$ cat src/rtl/block_to_row_major_unpacker.sv
// block_to_row_major_unpacker
//
// Copies a K x N matrix stored in 4x4-block-tiled order out of a source SRAM
// into a destination SRAM in plain row-major order, one element per cycle.
// The source is read strictly sequentially; the destination address is built
// incrementally from nested counters (c, r, nb, kb, innermost first), so the
// per-element loop needs no multiplier.
//
// Ports
//   clk_i        clock, rising edge
//   rst_i        asynchronous reset, active-high; aborts any transfer
//   start_i      start request, honoured only while idle
//   K_i, N_i     row / column count, latched with an accepted start
//   src_addr_o   tiled-source read address (holds its value outside READ)
//   src_rdata_i  source read data, one cycle after src_addr_o
//   dst_addr_o   row-major destination write address
//   dst_wdata_o  destination write data (source data passed straight through)
//   dst_we_o     destination write enable
//   busy_o       high whenever a transfer is in progress
//   done_o       one-cycle pulse after the last write
//   err_o        one-cycle pulse when a start request is rejected
module block_to_row_major_unpacker #(
  parameter int DataWidth     = 8,
  parameter int DataDepth     = 4096,
  parameter int AddrWidth     = (DataDepth <= 1) ? 1 : $clog2(DataDepth),
  parameter int SizeAddrWidth = 8
) (
  input  logic                     clk_i,
  input  logic                     rst_i,
  input  logic                     start_i,
  input  logic [SizeAddrWidth-1:0] K_i,
  input  logic [SizeAddrWidth-1:0] N_i,
  output logic [AddrWidth-1:0]     src_addr_o,
  input  logic [DataWidth-1:0]     src_rdata_i,
  output logic [AddrWidth-1:0]     dst_addr_o,
  output logic [DataWidth-1:0]     dst_wdata_o,
  output logic                     dst_we_o,
  output logic                     busy_o,
  output logic                     done_o,
  output logic                     err_o
);

  localparam int BW = SizeAddrWidth - 2;

  typedef enum logic [1:0] {IDLE, READ, DRAIN, DONE} state_t;

  state_t state_q, state_d;

  logic [BW-1:0]            kblk_q;
  logic [SizeAddrWidth-1:0] n_q;
  logic [AddrWidth-1:0]     s_q;
  logic [1:0]               c_q;
  logic [1:0]               r_q;
  logic [BW-1:0]            nb_q;
  logic [BW-1:0]            kb_q;
  logic [AddrWidth-1:0]     kb_base_q;
  logic [AddrWidth-1:0]     row_off_q;
  logic [AddrWidth-1:0]     col_q;
  logic [AddrWidth-1:0]     dst_addr_p1;
  logic                     vld_p1;
  logic                     err_q;

  logic [2*SizeAddrWidth-1:0] kn_prod;
  logic [63:0]                kn_wide;
  logic                       size_ok;
  logic                       accept;
  logic [AddrWidth-1:0]       n_a;
  logic [AddrWidth-1:0]       n4_a;
  logic [AddrWidth-1:0]       d_addr;
  logic                       nb_last;
  logic                       kb_last;
  logic                       last_elem;

  // Size check on the live inputs, done once per start at full product width.
  assign kn_prod = (2*SizeAddrWidth)'(K_i) * (2*SizeAddrWidth)'(N_i);
  assign kn_wide = 64'(kn_prod);
  assign size_ok = (K_i != '0) && (N_i != '0) &&
                   (K_i[1:0] == 2'b00) && (N_i[1:0] == 2'b00) &&
                   (kn_wide <= 64'(DataDepth));
  assign accept  = (state_q == IDLE) && start_i && size_ok;

  // Row term is tracked as kb_base (4*kb*N) plus row_off (r*N); col is 4*nb+c.
  assign n_a       = AddrWidth'(n_q);
  assign n4_a      = n_a << 2;
  assign d_addr    = kb_base_q + row_off_q + col_q;
  assign nb_last   = (nb_q == n_q[SizeAddrWidth-1:2] - BW'(1));
  assign kb_last   = (kb_q == kblk_q - BW'(1));
  assign last_elem = (c_q == 2'd3) && (r_q == 2'd3) && nb_last && kb_last;

  always_ff @(posedge clk_i or posedge rst_i) begin
    if (rst_i) state_q <= IDLE;
    else       state_q <= state_d;
  end

  always_comb begin
    state_d = state_q;
    case (state_q)
      IDLE:    if (accept) state_d = READ;
      READ:    if (last_elem) state_d = DRAIN;
      DRAIN:   state_d = DONE;
      DONE:    state_d = IDLE;
      default: state_d = IDLE;
    endcase
  end

  always_ff @(posedge clk_i or posedge rst_i) begin
    if (rst_i) begin
      kblk_q      <= '0;
      n_q         <= '0;
      s_q         <= '0;
      c_q         <= '0;
      r_q         <= '0;
      nb_q        <= '0;
      kb_q        <= '0;
      kb_base_q   <= '0;
      row_off_q   <= '0;
      col_q       <= '0;
      dst_addr_p1 <= '0;
      vld_p1      <= 1'b0;
      err_q       <= 1'b0;
    end else begin
      err_q <= (state_q == IDLE) && start_i && !size_ok;

      // p0 -> p1: the address issued now has its data back next cycle,
      // so the write address and write strobe are delayed by one stage.
      vld_p1 <= (state_q == READ);
      if (state_q == READ) dst_addr_p1 <= d_addr;

      if (accept) begin
        kblk_q    <= K_i[SizeAddrWidth-1:2];
        n_q       <= N_i;
        s_q       <= '0;
        c_q       <= '0;
        r_q       <= '0;
        nb_q      <= '0;
        kb_q      <= '0;
        kb_base_q <= '0;
        row_off_q <= '0;
        col_q     <= '0;
      end else if ((state_q == READ) && !last_elem) begin
        s_q <= s_q + AddrWidth'(1);
        c_q <= c_q + 2'd1;
        if (c_q != 2'd3) begin
          col_q <= col_q + AddrWidth'(1);
        end else if (r_q != 2'd3) begin
          // next row inside the same block: back to the block's first column
          r_q       <= r_q + 2'd1;
          row_off_q <= row_off_q + n_a;
          col_q     <= col_q - AddrWidth'(3);
        end else begin
          r_q       <= 2'd0;
          row_off_q <= '0;
          if (!nb_last) begin
            nb_q  <= nb_q + BW'(1);
            col_q <= col_q + AddrWidth'(1);
          end else begin
            nb_q      <= '0;
            col_q     <= '0;
            kb_q      <= kb_q + BW'(1);
            kb_base_q <= kb_base_q + n4_a;
          end
        end
      end
    end
  end

  assign src_addr_o  = s_q;
  assign dst_addr_o  = dst_addr_p1;
  assign dst_we_o    = vld_p1;
  // Gated so the write-data bus reads zero whenever no write is in flight.
  assign dst_wdata_o = vld_p1 ? src_rdata_i : '0;
  assign busy_o      = (state_q != IDLE);
  assign done_o      = (state_q == DONE);
  assign err_o       = err_q;

endmodule

$ cat config.mk
export PLATFORM = ihp-sg13g2
export DESIGN_NAME = block_to_row_major_unpacker
export DESIGN_NICKNAME = d
export VERILOG_FILES = /design/src/rtl/block_to_row_major_unpacker.sv
export SDC_FILE = /design/constraint.sdc
export NUM_CORES = 1
export LEC_CHECK = 0
export BUFFER_PORTS_ARGS = -buffer_cell sg13g2_buf_2
export CORE_MARGIN = 18
export CORE_UTILIZATION = 43
export CTS_CLUSTER_DIAMETER = 100
export DETAILED_ROUTE_END_ITERATION = 16
export GPL_ROUTABILITY_DRIVEN = 0
export PLACE_DENSITY = 0.62
export SLEW_MARGIN = 10
export SYNTH_ARGS = -nofsm -noshare
export SYNTH_HDL_FRONTEND = slang
export SYNTH_SLANG_ARGS = --single-unit
export TNS_END_PERCENT = 30
$ cat constraint.sdc
create_clock -name clk_i -period 3.7 [get_ports clk_i]
set_input_delay 0.74 -clock clk_i [delete_from_list [all_inputs] [get_ports clk_i]]
set_output_delay 0.74 -clock clk_i [all_outputs]
set_load 0.01 [all_outputs]
# After elaboration in Yosys (flattened, before gate mapping)
# Cells that the tools add are included.
# totals
regBits	94
latchBits	0
ram_bits	0
romBits	0
input_bits	27
out_inout_bits	36
word_cells	103
memories	0
# op_classes
add_sub_neg	13
mul	1
div	0
magnitude_cmp	1
eq_ne	13
shifts	0
muxes	36
n_bitwise	0
reduce_logical	25
# ops
operator	count
two-way mux 12 bit	16
two-way mux 6 bit	10
adder 12 x 1 -> 12 bit (second input constant)	2
adder 12 bit	2
less-or-equal comparator 16 x 13 -> 1 bit (second input constant)	1
multiplier 8 x 8 -> 16 bit	1
two-way mux 2 bit	8
nonzero test 8 bit	2
adder 12 x 10 -> 12 bit	1
adder 12 x 8 -> 12 bit	1
adder 6 x 1 -> 6 bit (second input constant)	2
== test 6 bit	2
!= test 2 bit (second input constant)	6
subtractor 12 x 2 -> 12 bit (second input constant)	1
subtractor 6 x 1 -> 6 bit (second input constant)	2
logical AND 1 bit	11
== test 2 bit (second input constant)	4
two-way mux 8 bit	1
one-hot mux 2 bit (4 select lines)	1
logical NOT 2 bit	3
nonzero test 2 bit	3
adder 2 x 1 -> 2 bit (second input constant)	2
AND reduction 2 bit	2
AND reduction 4 bit	1
other kinds (3)	4

# Depth between registers and ports, before layout
# Gate-level depths: netlist of run 1.
# logic_depth
word_depth	8
depth_mapped	22
depth_no_buf	16

# Worst setup path before layout of run 1
# Ideal clock, no wire load.
# synth_path
kind	input -> register
startpoint	in N_i[2]
endpoint	reg n_q[4]
setup_time_ns	0.123
t_arrival_ns	3.111
required_time_ns	3.577
slack_ns	0.467
path_stages	19
path_buffers	4
cell_sequence	buf_4 > nand2_2 > xnor2_1 > xnor2_1 > xnor2_1 > xnor2_1 > mux2_1 > nand2_1 > a21o_1 > buf_1 > xor2_1 > nand4_1 > a22oi_1 > nor4_1 > xnor2_1 > nor4_2 > buf_8 > buf_8 > mux2_1
# synth_between
elab_chain_cells	6
word_cells_on_any_way	8
classes_between	mul: 1; order compare: 1; reduce/logical: 6
# synth_lines
item	line	rtl
from (decl)	32	input logic [SizeAddrWidth-1:0] N_i,
branches (longest 4 deep; another with multiplier 8 x 8 -> 16 bit)	--	
logical AND 1 bit *	78	(K_i[1:0] == 2'b00) && (N_i[1:0] == 2'b00) &&
logical AND 1 bit *	80	assign accept = (state_q == IDLE) && start_i && size_ok;
to (signal assigned)	131	n_q <= N_i;
to (decl)	50	logic [SizeAddrWidth-1:0] n_q;
# Mark *: on every way between the ends.
# A chain may end at the register's enable or synchronous reset.

# Worst setup path in the final report of run 1
# layout_path
startpoint	in K_i[5]
endpoint	reg s_q[4] (netlist: src_addr_o[4])
# layout_between
elab_chain_cells	7
word_cells_on_any_way	10
classes_between	mul: 1; order compare: 1; mux: 1; reduce/logical: 7
# layout_lines
item	line	rtl
from (decl)	31	input logic [SizeAddrWidth-1:0] K_i,
branches (longest 4 deep; another with multiplier 8 x 8 -> 16 bit)	--	
logical AND 1 bit *	78	
logical AND 1 bit *	80	
two-way mux 12 bit / nonzero test 2 bit (equally long branches)	--	
to (signal assigned)	141	s_q <= s_q + AddrWidth'(1);
to (decl)	51	logic [AddrWidth-1:0] s_q;
# Marks and branches as above.

==> impl_metrics.csv, run 1 <==
group,metric,value,unit
detailed_routing,vias_per_cell,6.058,
clock_network,cts_hold_buf,0,
sta,finalCritPeriodShare,92.01,%
detailed_routing,drt_iter0_drc,373,
floorplanning,start_util,43.69,%
global_route,grt.overflow.total,0,
place,dp_slack,-14.09,ps
yosys,synthCells,1236,
power_and_ir_drop,powerDensity,313.6,mW/mm2
worst_setup_path,cp_max_fo,8,
detailed_routing,firstDrtPassIters,4,
detailed_routing,vias,8088,
finish,insertedDiodeCount,0,
sta,worst_slew_pin_slew,504.7,ps
finish,final_cell_area,0.01718,mm2
sta,fanout_violations,1,
finish,fillers,2207,
worst_setup_path,worstSetupStartpointType,"input port",
power_and_ir_drop,ir_drop,4740,uV
floorplanning,die_h,227.8,um
run_status,status,"complete, but fails checks",
yosys,syn_nets,1263,
sta,setup_slack,295.6,ps
yosys,synth_cell_types,33,
sta,finalClockSkew,16.55,ps
detailed_routing,postRouteAntennaNets,0,
clock_network,cts.htree.levels,4,
place,post-dp-hpwl,23720,um
flow_run,maxCapViolCount,0,
clock_network,numCtsBuffers,17,
clock_network,cts-root-buf,"buf_8",
clock_network,insertion_delay,310,ps
floorplanning,nWellTaps,0,
place,portBuffers,62,
clock_network,clock-sinks,92,
global_route,grt_pass1_vias,7976,
yosys,syn_avg_cell_area,12.79,um2
worst_setup_path,required,3880,ps
sta,finalMaxSlewViolations,0,
sta,finalWorstPathRequiredPeriod,3404,ps
floorplanning,die_width,227.8,um
finish,drive_gt1_share,8.240,%
detailed_routing,drt-total-wl,29660,um
global_route,grt_pass1_wl,47940,um
floorplanning,io_pins,63,
yosys,yosysWarnings,1,
yosys,ys_ff_latch,92,
finish,fin_util,47.47,%
min_path,hp-class,"flop to flop",
sta,slew_headroom,79.87,%
sta,hold_viol_final,0,
floorplanning,die-area,0.05188,mm2
global_route,grt_max_degree,17,
yosys,synthFlopType,"dfrbpq_1",
yosys,syn_area,0.01581,mm2
yosys,yosysSeqAreaShare,28.50,%
sta,tns,0,ps
place,dp.cells,1308,
detailed_routing,routedWlPerCell,22.21,um
detailed_routing,remaining_drc_errors,0,
global_route,antenna_found_initial,0,
clock_network,cts_tree,"built",
finish,nNetsFinal,1360,
clock_network,clk_pin_slew,30,ps
power_and_ir_drop,leakage,1275,nW
sta,grt_setup_unrepaired,"false",
sta,setup_viol,0,
clock_network,clock_path_buffers,2,
worst_setup_path,crit_arrival,3580,ps
run_status,violations,"fanout limit",
place,place_area,0.01636,mm2
worst_setup_path,crit_type,"input port to flop",
floorplanning,core-area,0.03620,mm2
sta,fmax,0.2937,GHz
finish,fin_cells,1335,
floorplanning,rows,50,
worst_setup_path,end_kind,"flop",
global_route,grt.total_usage,7.571,%
finish,syn2layout_area_growth,8.651,%
==> metrics by stage <==
step / hold WS (ps) / power (W)
detailed placement: 275.2 / 0.004424
CTS: 283.2 / 0.005405
floorplan: 287.2 / 0.003899
global placement: 270.7 / 0.004386
global route: 304.2 / 0.005767
finish: 278.2 / 0.005388
==> placed cells by master, fill, tap and decap left out, types with 8 or more instances in the layout <==
cell type,n
a21o_1,32
a21oi_1,76
a221oi_1,17
a22oi_1,36
and2_1,37
and3_1,14
buf_1,95
buf_16,16
buf_2,76
buf_8,9
dfrbpq_1,92
inv_1,56
mux2_1,21
nand2_1,156
nand2b_1,37
nand3_1,34
nand4_1,19
nor2_1,123
nor2b_1,20
nor3_1,31
o21ai_1,113
or2_1,28
or3_1,8
xnor2_1,116
xor2_1,48
==> critical path, cell delays in order <==
cell,delay [ps]
buf_2,110
buf_2,150
nand2_1,110
xnor2_1,130
xnor2_1,150
xnor2_1,140
xnor2_1,110
buf_2,110
xnor2_1,160
xnor2_1,250
xor2_1,200
nand4_1,230
a22oi_1,140
nor4_1,80
xnor2_1,130
nor4_2,170
buf_8,130
buf_8,90
buf_1,160
nor2_1,80
==> kinds of logic after synthesis <==
| kind of cell | Yosys count | share of synthesized area (%) |
|---|---|---|
| simple gates | 531 | 28.57 |
| flops | 92 | 28.50 |
| xor+xnor | 164 | 15.05 |
| buf+inv | 154 | 8.020 |
| compound gates | 274 | 17.44 |
| mux | 21 | 2.410 |
==> path summary, 6_finish.rpt <==
path / startpoint / endpoint / slack [ps] / cells after the start
max in group asynchronous: rst_i / row_off_q[8]$_DFFE_PP0P_ / 2170 / 5
min reg2reg: dst_addr_o[0]$_DFFE_PP0P_ / dst_addr_o[0]$_DFFE_PP0P_ / 280 / 2
min: dst_addr_o[0]$_DFFE_PP0P_ / dst_addr_o[0]$_DFFE_PP0P_ / 280 / 2
max: K_i[5] / src_addr_o[4]$_DFFE_PP0P_ / 300 / 20
max reg2reg: row_off_q[0]$_DFFE_PP0P_ / dst_addr_o[10]$_DFFE_PP0P_ / 980 / 16
min in group asynchronous: rst_i / nb_q[2]$_DFFE_PP0P_ / 760 / 2
==> repair_timing <==
action	in CTS	in global routing
hold endpoints to repair	0	0
setup buffers	0	6
gates resized for setup	0	1
setup endpoints to repair	0	19
==> report_power, final <==
part	internal (W)	switching [W]
clock network	0.000650	0.000311
registers	0.00181	0.000222
logic	0.00106	0.00133
total	0.00352	0.00186
==> per-layer routing <==
layer   routed length, um  part of all wire (%)  track usage, %  vias to the layer above
Metal5                  0                     0               0                        -
Metal2              16190                    55           19.29                     3573
Metal1                  -                     -               -                     4390
Metal4                843                   2.8          0.1434                        0
Metal3              12620                    43           11.67                      125
==> Yosys cell counts, types with 21 or more instances <==
| master | count | area [um2] |
|---|---|---|
| dfrbpq_1 | 92 | 4507 |
| xnor2_1 | 116 | 1684 |
| xor2_1 | 48 | 696.7 |
| a21o_1 | 32 | 406.4 |
| buf_1 | 74 | 537.1 |
| nand2b_1 | 37 | 335.7 |
| a21oi_1 | 76 | 689.5 |
| nor3_1 | 31 | 281.2 |
| inv_1 | 52 | 283.0 |
| nor2_1 | 123 | 892.7 |
| or2_1 | 28 | 254.0 |
| o21ai_1 | 113 | 1025 |
| nand3_1 | 34 | 308.4 |
| nand2_1 | 156 | 1132 |
| mux2_1 | 21 | 381.0 |
| and2_1 | 37 | 335.7 |
| a22oi_1 | 36 | 390.5 |
==> flip-flops by register name, summed over array words and instances, names as in the netlist <==
signal	count
r_q	2
dst_addr_o	12
c_q	2
row_off_q	12
kb_q	6
nb_q	6
col_q	12
dst_we_o	1
state_q	2
kblk_q	6
kb_base_q	10
err_o	1
src_addr_o	12
n_q	8
==> area by class of cell <==
class	instances	area, um2	share of cell area, %
multi-input cells	990	10040	58.43
flip-flops and latches	92	4507	26.23
repair buffers	180	1582	9.208
clock buffers	17	749.3	4.361
inverters	52	283.0	1.647
clock inverters	4	21.77	0.1267
No activity file was read; power rests on OpenSTA's default activity.
==> run 2, diff against run 1 <==
Settings changed: CORE_ASPECT_RATIO set to 2.
==> run 2 against run 1 <==
Against the previous run:
- the flow still finishes with violations (fanout limit)
- core utilization is 0.16 points lower
- first-iteration DRC count is 53% higher
- clock power hardly changed
- combinational power is 3% higher
- cell count is 0.37% higher
- global-route usage is 1.0 points higher
- sequential share of layout area hardly changed
- clock skew is 11 ps lower
- non-clock buffer count is 5 higher
- hold slack hardly changed
- worst setup slack better by 4.7 ps
- largest power group unchanged
==> impl_metrics.csv, run 2 (synthesis results as in run 1) <==
group,metric,value,unit
worst_setup_path,critPathMaxStageDelay,220,ps
finish,fillers,2249,
worst_setup_path,r2r_slack,860,ps
global_route,antenna_found_initial,0,
detailed_routing,postRouteAntennaNets,0,
clock_network,cts_hold_buf,0,
floorplanning,die-area,0.05272,mm2
finish,final_cell_area,0.01719,mm2
sta,slew_headroom,77.90,%
floorplanning,core-area,0.03633,mm2
power_and_ir_drop,powerDensity,317.4,mW/mm2
min_path,hold_depth,2,
power_and_ir_drop,p_sw,0.001927,W
min_path,min_to,"dst_addr_o[9]$_DFFE_PP0P_",
detailed_routing,firstDrtPassIters,4,
sta,hold_viol_final,0,
global_route,grt_pass1_vias,7656,
sta,setup_viol,0,
global_route,grt.total_usage,8.614,%
detailed_routing,vias_per_cell,6.406,
place,portBuffers,62,
detailed_routing,drt_iter0_drc,571,
clock_network,cts-root-buf,"buf_8",
worst_setup_path,r2r_start,"row_off_q[1]$_DFFE_PP0P_",
run_status,violations,"fanout limit",
finish,insertedDiodeCount,0,
detailed_routing,routedWlPerCell,24.90,um
sta,finalWorstPathRequiredPeriod,3400,ps
finish,layout_commonest_cell,"nand2_1",
clock_network,cts_resized,0,
finish,drive_gt1_share,7.985,%
place,place_area,0.01639,mm2
sta,grt_setup_unrepaired,"false",
clock_network,clk_pin_slew,30,ps
clock_network,clock_path_buffers,2,
floorplanning,start_util,43.53,%
power_and_ir_drop,netSwitchingFraction,35.32,%
finish,multiInputGateArea,0.01004,mm2
sta,finalClockSkew,5.766,ps
global_route,grt_max_degree,17,
clock_network,cts.htree.levels,4,
power_and_ir_drop,leakage,1272,nW
min_path,hp-class,"flop to flop",
worst_setup_path,crit_type,"input port to flop",
sta,fmax,0.2941,GHz
sta,fanout_violations,1,
worst_setup_path,worstSetupStartpointType,"input port",
power_and_ir_drop,intPower,0.003527,W
worst_setup_path,crit_slowest_cell,"xor2_1",
floorplanning,rows,71,
sta,tns,0,ps
sta,finalCritPeriodShare,91.89,%
worst_setup_path,worst_r2r_endpoint,"dst_addr_o[10]$_DFFE_PP0P_",
worst_setup_path,crit_top_cell,"xor2_1",
min_path,hp-start,"dst_addr_o[9]$_DFFE_PP0P_",
place,post-dp-hpwl,27540,um
global_route,grt.overflow.total,0,
clock_network,cts_tree,"built",
detailed_routing,vias,8584,
detailed_routing,drt-total-wl,33360,um
finish,syn2layout_area_growth,8.674,%
finish,nNetsFinal,1365,
finish,seq_area,0.004507,mm2
power_and_ir_drop,combPwrFrac,44.8,%
worst_setup_path,crit_arrival,3590,ps
clock_network,numCtsBuffers,17,
run_status,status,"complete, but fails checks",
clock_network,clock-sinks,92,
power_and_ir_drop,ir_drop,15250,uV
sta,finalMaxSlewViolations,0,
power_and_ir_drop,seqPwrFrac,37.5,%
worst_setup_path,cp_max_fo,8,
finish,final_cell_mix,"nand2_1 (156), nor2_1 (123), xnor2_1 (116)",
floorplanning,io_pins,63,
worst_setup_path,required,3890,ps
global_route,grt_pass1_wl,51950,um
floorplanning,die_width,171.6,um
detailed_routing,remaining_drc_errors,0,
floorplanning,die_h,307.2,um
sta,worst_slew_pin_slew,554.2,ps
floorplanning,nWellTaps,0,
power_and_ir_drop,p_clk_share,17.7,%
worst_setup_path,end_kind,"flop",
worst_setup_path,path_cells,"buf_2, buf_1, buf_1, nand2_1, xnor2_1, xnor2_1, xor2_1, and2_1, nand2b_1, xor2_1, xor2_1, xor2_1, nand4_1, nand2_1, xnor2_1, a22oi_1, nor4_2, buf_4, buf_2, buf_1, nor2_1",
worst_setup_path,r2r_cells,17,
clock_network,insertion_delay,300,ps
flow_run,maxCapViolCount,0,
## run 2: through the flow
step | utilization, % | std cells | power (W) | setup slack, ps | hold slack (ps)
final | 47.31 | 1340 | 0.005455 | 300.2 | 278.5
after global routing | 47.31 | 1340 | 0.005833 | 21.23 | 300.3
after CTS | 47.25 | 1337 | 0.005478 | 292.6 | 282.8
after detailed placement | 45.13 | 1316 | 0.004502 | -37.26 | 274.5
after global placement | 45.13 | 1316 | 0.004458 | 5.451 | 270.6
after floorplan | - | 1236 | 0.003899 | 466.7 | 287.2
## run 2: area by class of cell
cell class | count | area share (%)
clock inverters | 4 | 0.1267
inverters | 52 | 1.647
multi-input cells | 990 | 58.41
repair buffers | 185 | 9.227
clock buffers | 17 | 4.360
flip-flops and latches | 92 | 26.22
## run 2: worst max path at each step
stage,start,end,slack (ps)
after floorplan,N_i[2],n_q[4]$_DFFE_PP0P_,470
after global placement,N_i[3],state_q[0]$_DFFE_PP0P_,5
after detailed placement,N_i[4],n_q[5]$_DFFE_PP0P_,-40
after CTS,N_i[3],c_q[0]$_DFFE_PP0P_,290
after global routing,N_i[3],state_q[0]$_DFFE_PP0P_,20
final,N_i[3],c_q[0]$_DFFE_PP0P_,300
## run 2: power by group through the flow
stage	Clock, W	Sequential [W]	Combinational, W
2_1_floorplan	0	0.00194	0.00195
3_3_place_gp	0	0.00206	0.00240
3_5_place_dp	0	0.00206	0.00244
4_1_cts	0.000977	0.00205	0.00245
5_1_grt	0.00102	0.00209	0.00273
6_report	0.000963	0.00205	0.00245
## run 2: timing repair
item                                    4_1_cts  5_1_grt
setup buffers                                 0        3
endpoints found under the hold margin         0        0
endpoints found under the setup margin        0       37
## run 2: layer usage
metal	global-route usage (%)	wire length (um)
Metal3	9.112	10300
Metal2	26.74	20610
Metal4	0.4277	2452
Metal5	0	0
## run 2: worst max-delay path, delay by kind of cell
family	cells	cell delay (ps)
AND/OR/NAND/NOR	7	830
AO/OA/AOI/OAI	1	110
XOR/XNOR	7	1070
buffers and inverters	6	840
==> run 3, diff against run 2 <==
Settings changed: ABC_AREA set to 1.
==> run 3 against run 2 <==
Against the previous run:
- the run still ends with fanout limit unresolved
- sequential cell count unchanged
- critical path type unchanged
- clock-buffer cell count unchanged
- synthesized cell count decreased by 0.97%
- critical endpoint is now kb_base_q[2]$_DFFE_PP0P_
- fmax grew 1.4%
==> impl_metrics.csv, run 3 <==
group,metric,value,unit
worst_setup_path,crit_slowest_cell,"buf_2",
sta,grt_setup_unrepaired,"true",
flow_run,maxCapViolCount,0,
min_path,hp-class,"flop to flop",
global_route,grt_pass1_vias,7006,
floorplanning,start_util,43.58,%
finish,insertedDiodeCount,0,
worst_setup_path,cp_max_fo,8,
min_path,hold_depth,2,
power_and_ir_drop,finalPower,0.004051,W
worst_setup_path,r2r_slack,1020,ps
floorplanning,rows,69,
run_status,violations,"fanout limit",
min_path,hp-start,"c_q[1]$_DFFE_PP0P_",
finish,final_cell_mix,"nand2_1 (261), inv_1 (138), nor2_1 (126)",
detailed_routing,vias_per_cell,5.579,
finish,multiInputGateArea,0.009021,mm2
detailed_routing,drt-total-wl,28050,um
worst_setup_path,critPathMaxStageDelay,180,ps
worst_setup_path,crit_arrival,3530,ps
floorplanning,core-area,0.03418,mm2
finish,drive_gt1_share,12.14,%
global_route,grt.overflow.total,0,
floorplanning,die_h,299.2,um
yosys,yosysWarnings,1,
finish,nNetsFinal,1351,
yosys,synth_most_common_cell,"nand2_1",
sta,holdWs,292.1,ps
global_route,grt_pass1_wl,44330,um
finish,seq_area,0.004507,mm2
sta,finalWorstPathRequiredPeriod,3352,ps
detailed_routing,postRouteAntennaNets,0,
yosys,synth_cell_types,30,
yosys,synthCells,1224,
clock_network,clock-sinks,92,
sta,finalMaxSlewViolations,0,
yosys,synth_common_cells,"nand2_1 (261), inv_1 (134), nor2_1 (126)",
sta,worst_slew_pin_slew,314.0,ps
worst_setup_path,required,3880,ps
power_and_ir_drop,leakage,1185,nW
min_path,min_to,"c_q[1]$_DFFE_PP0P_",
worst_setup_path,end_kind,"flop",
yosys,syn_area,0.01489,mm2
place,post-dp-hpwl,23620,um
global_route,grt.total_usage,7.641,%
yosys,ys_top_cells_by_area,"dfrbpq_1 (30%), nand2_1 (13%), xnor2_1 (11%)",
detailed_routing,routedWlPerCell,21.15,um
clock_network,cts.htree.levels,4,
detailed_routing,drt_iter0_drc,358,
finish,syn2layout_area_growth,9.283,%
worst_setup_path,worstSetupStartpointType,"input port",
yosys,ys_ff_latch,92,
sta,fmax,0.2983,GHz
run_status,status,"complete, but fails checks",
power_and_ir_drop,powerDensity,248.8,mW/mm2
sta,finalClockSkew,6.298,ps
worst_setup_path,path_depth,30,
sta,finalCritPeriodShare,90.60,%
clock_network,postCtsSetupBuffers,0,
yosys,syn_nets,1251,
worst_setup_path,r2r_start,"n_q[3]$_DFFE_PP0P_",
detailed_routing,firstDrtPassIters,4,
floorplanning,nWellTaps,0,
clock_network,cts_tree,"built",
sta,setup_viol,0,
worst_setup_path,cp_top_family,"simple AND/OR/NAND/NOR gates",
clock_network,clk_pin_slew,30,ps
worst_setup_path,critPathBufInv,3,
yosys,yosysSeqAreaShare,30.26,%
sta,fanout_violations,1,
finish,fillers,2166,
finish,layout_commonest_cell,"nand2_1",
global_route,antenna_found_initial,0,
sta,slew_headroom,87.48,%
clock_network,clock_path_buffers,2,
floorplanning,die-area,0.05015,mm2
yosys,yosysTopAreaCell,"dfrbpq_1",
floorplanning,die_width,167.6,um
sta,hold_viol_final,0,
worst_setup_path,crit_top_cell,"nand2_1",
global_route,grt_max_degree,17,
worst_setup_path,r2r_cells,18,
clock_network,cts-root-buf,"buf_8",
place,portBuffers,62,
clock_network,numCtsBuffers,17,
clock_network,insertion_delay,300,ps
finish,final_cell_area,0.01628,mm2
yosys,yosysTopAreaCellShare,30.26,%
power_and_ir_drop,ir_drop,5059,uV
place,place_area,0.01549,mm2
detailed_routing,remaining_drc_errors,0,
detailed_routing,vias,7398,
floorplanning,io_pins,63,
worst_setup_path,worst_r2r_endpoint,"nb_q[2]$_DFFE_PP0P_",
yosys,syn_avg_cell_area,12.17,um2
worst_setup_path,crit_type,"input port to flop",
yosys,synthFlopType,"dfrbpq_1",
-- run 3: cell types whose count changed after synthesis, moves of 26 or more --
| cell | delta |
|---|---|
| a22oi_1 | -31 |
| and2_1 | -26 |
| buf_1 | -50 |
| inv_1 | +82 |
| nand2_1 | +105 |
| nand2_2 | +45 |
| nand3_1 | +37 |
| o21ai_1 | -45 |
-- run 3: worst min-delay path, stage by stage (launching register included) --
cell	delay, ps
dfrbpq_1	180
a21oi_1	50
nor2_1	40
-- run 3: metrics by stage --
| stage | setup TNS (ps) | cells | setup WS (ps) | utilization [%] |
|---|---|---|---|---|
| final | 0 | 1326 | 347.8 | 47.62 |
| after global routing | -369.3 | 1326 | -43.77 | 47.62 |
| after CTS | 0 | 1326 | 254.2 | 47.59 |
| after detailed placement | -1604 | 1305 | -89.41 | 45.33 |
| after global placement | 0 | 1305 | 10.82 | 45.33 |
| after floorplan | 0 | 1224 | 485.4 | - |
-- run 3: repair_timing --
action	in CTS	in global routing
endpoints found under the setup margin	0	46
resized for setup	0	4
hold buffers	0	0
-- run 3: worst max path at each step --
stage / start / to / slack, ps
2_1_floorplan: K_i[0] / kb_base_q[3]$_DFFE_PP0P_ / 490
3_3_place_gp: K_i[1] / row_off_q[3]$_DFFE_PP0P_ / 10
3_5_place_dp: K_i[1] / row_off_q[3]$_DFFE_PP0P_ / -90
4_1_cts: K_i[1] / row_off_q[3]$_DFFE_PP0P_ / 250
5_1_grt: K_i[1] / nb_q[3]$_DFFE_PP0P_ / -40
6_report: K_i[3] / kb_base_q[2]$_DFFE_PP0P_ / 350
-- run 3: area by class of cell --
cell class / instances / area share, %
sequential: 92 / 27.69
clock inverter: 4 / 0.1338
multi-input combinational: 944 / 55.42
inverter: 135 / 4.526
timing repair buffer: 134 / 7.625
clock buffer: 17 / 4.604
-- run 3: routing by layer --
metal   GRT usage [%]  vias up  routed length [um]
Metal1              -     4084                   -
Metal2          23.58     3105               17540
Metal3          8.681      209                8843
Metal4         0.2461        0                1667
Metal5              0        -                   0
-- run 3: cell families (layout without fill, tap and decap cells) --
logic type | after synthesis | after routing | share of synthesized area [%]
buffers and inverters | 188 | 290 | 9.197
and+or+nand+nor | 621 | 621 | 34.22
AOI/OAI and AO/OA | 151 | 151 | 9.464
DFF | 92 | 92 | 30.26
muxes | 4 | 4 | 0.4873
xor gates and xnor gates | 168 | 168 | 16.37
-- run 3: report_power, final --
part           switching (W)  internal (W)  total [W]
sequential          0.000108       0.00158    0.00169
combinational       0.000780      0.000626    0.00141
clock               0.000308      0.000650   0.000959
total                0.00120       0.00285    0.00405
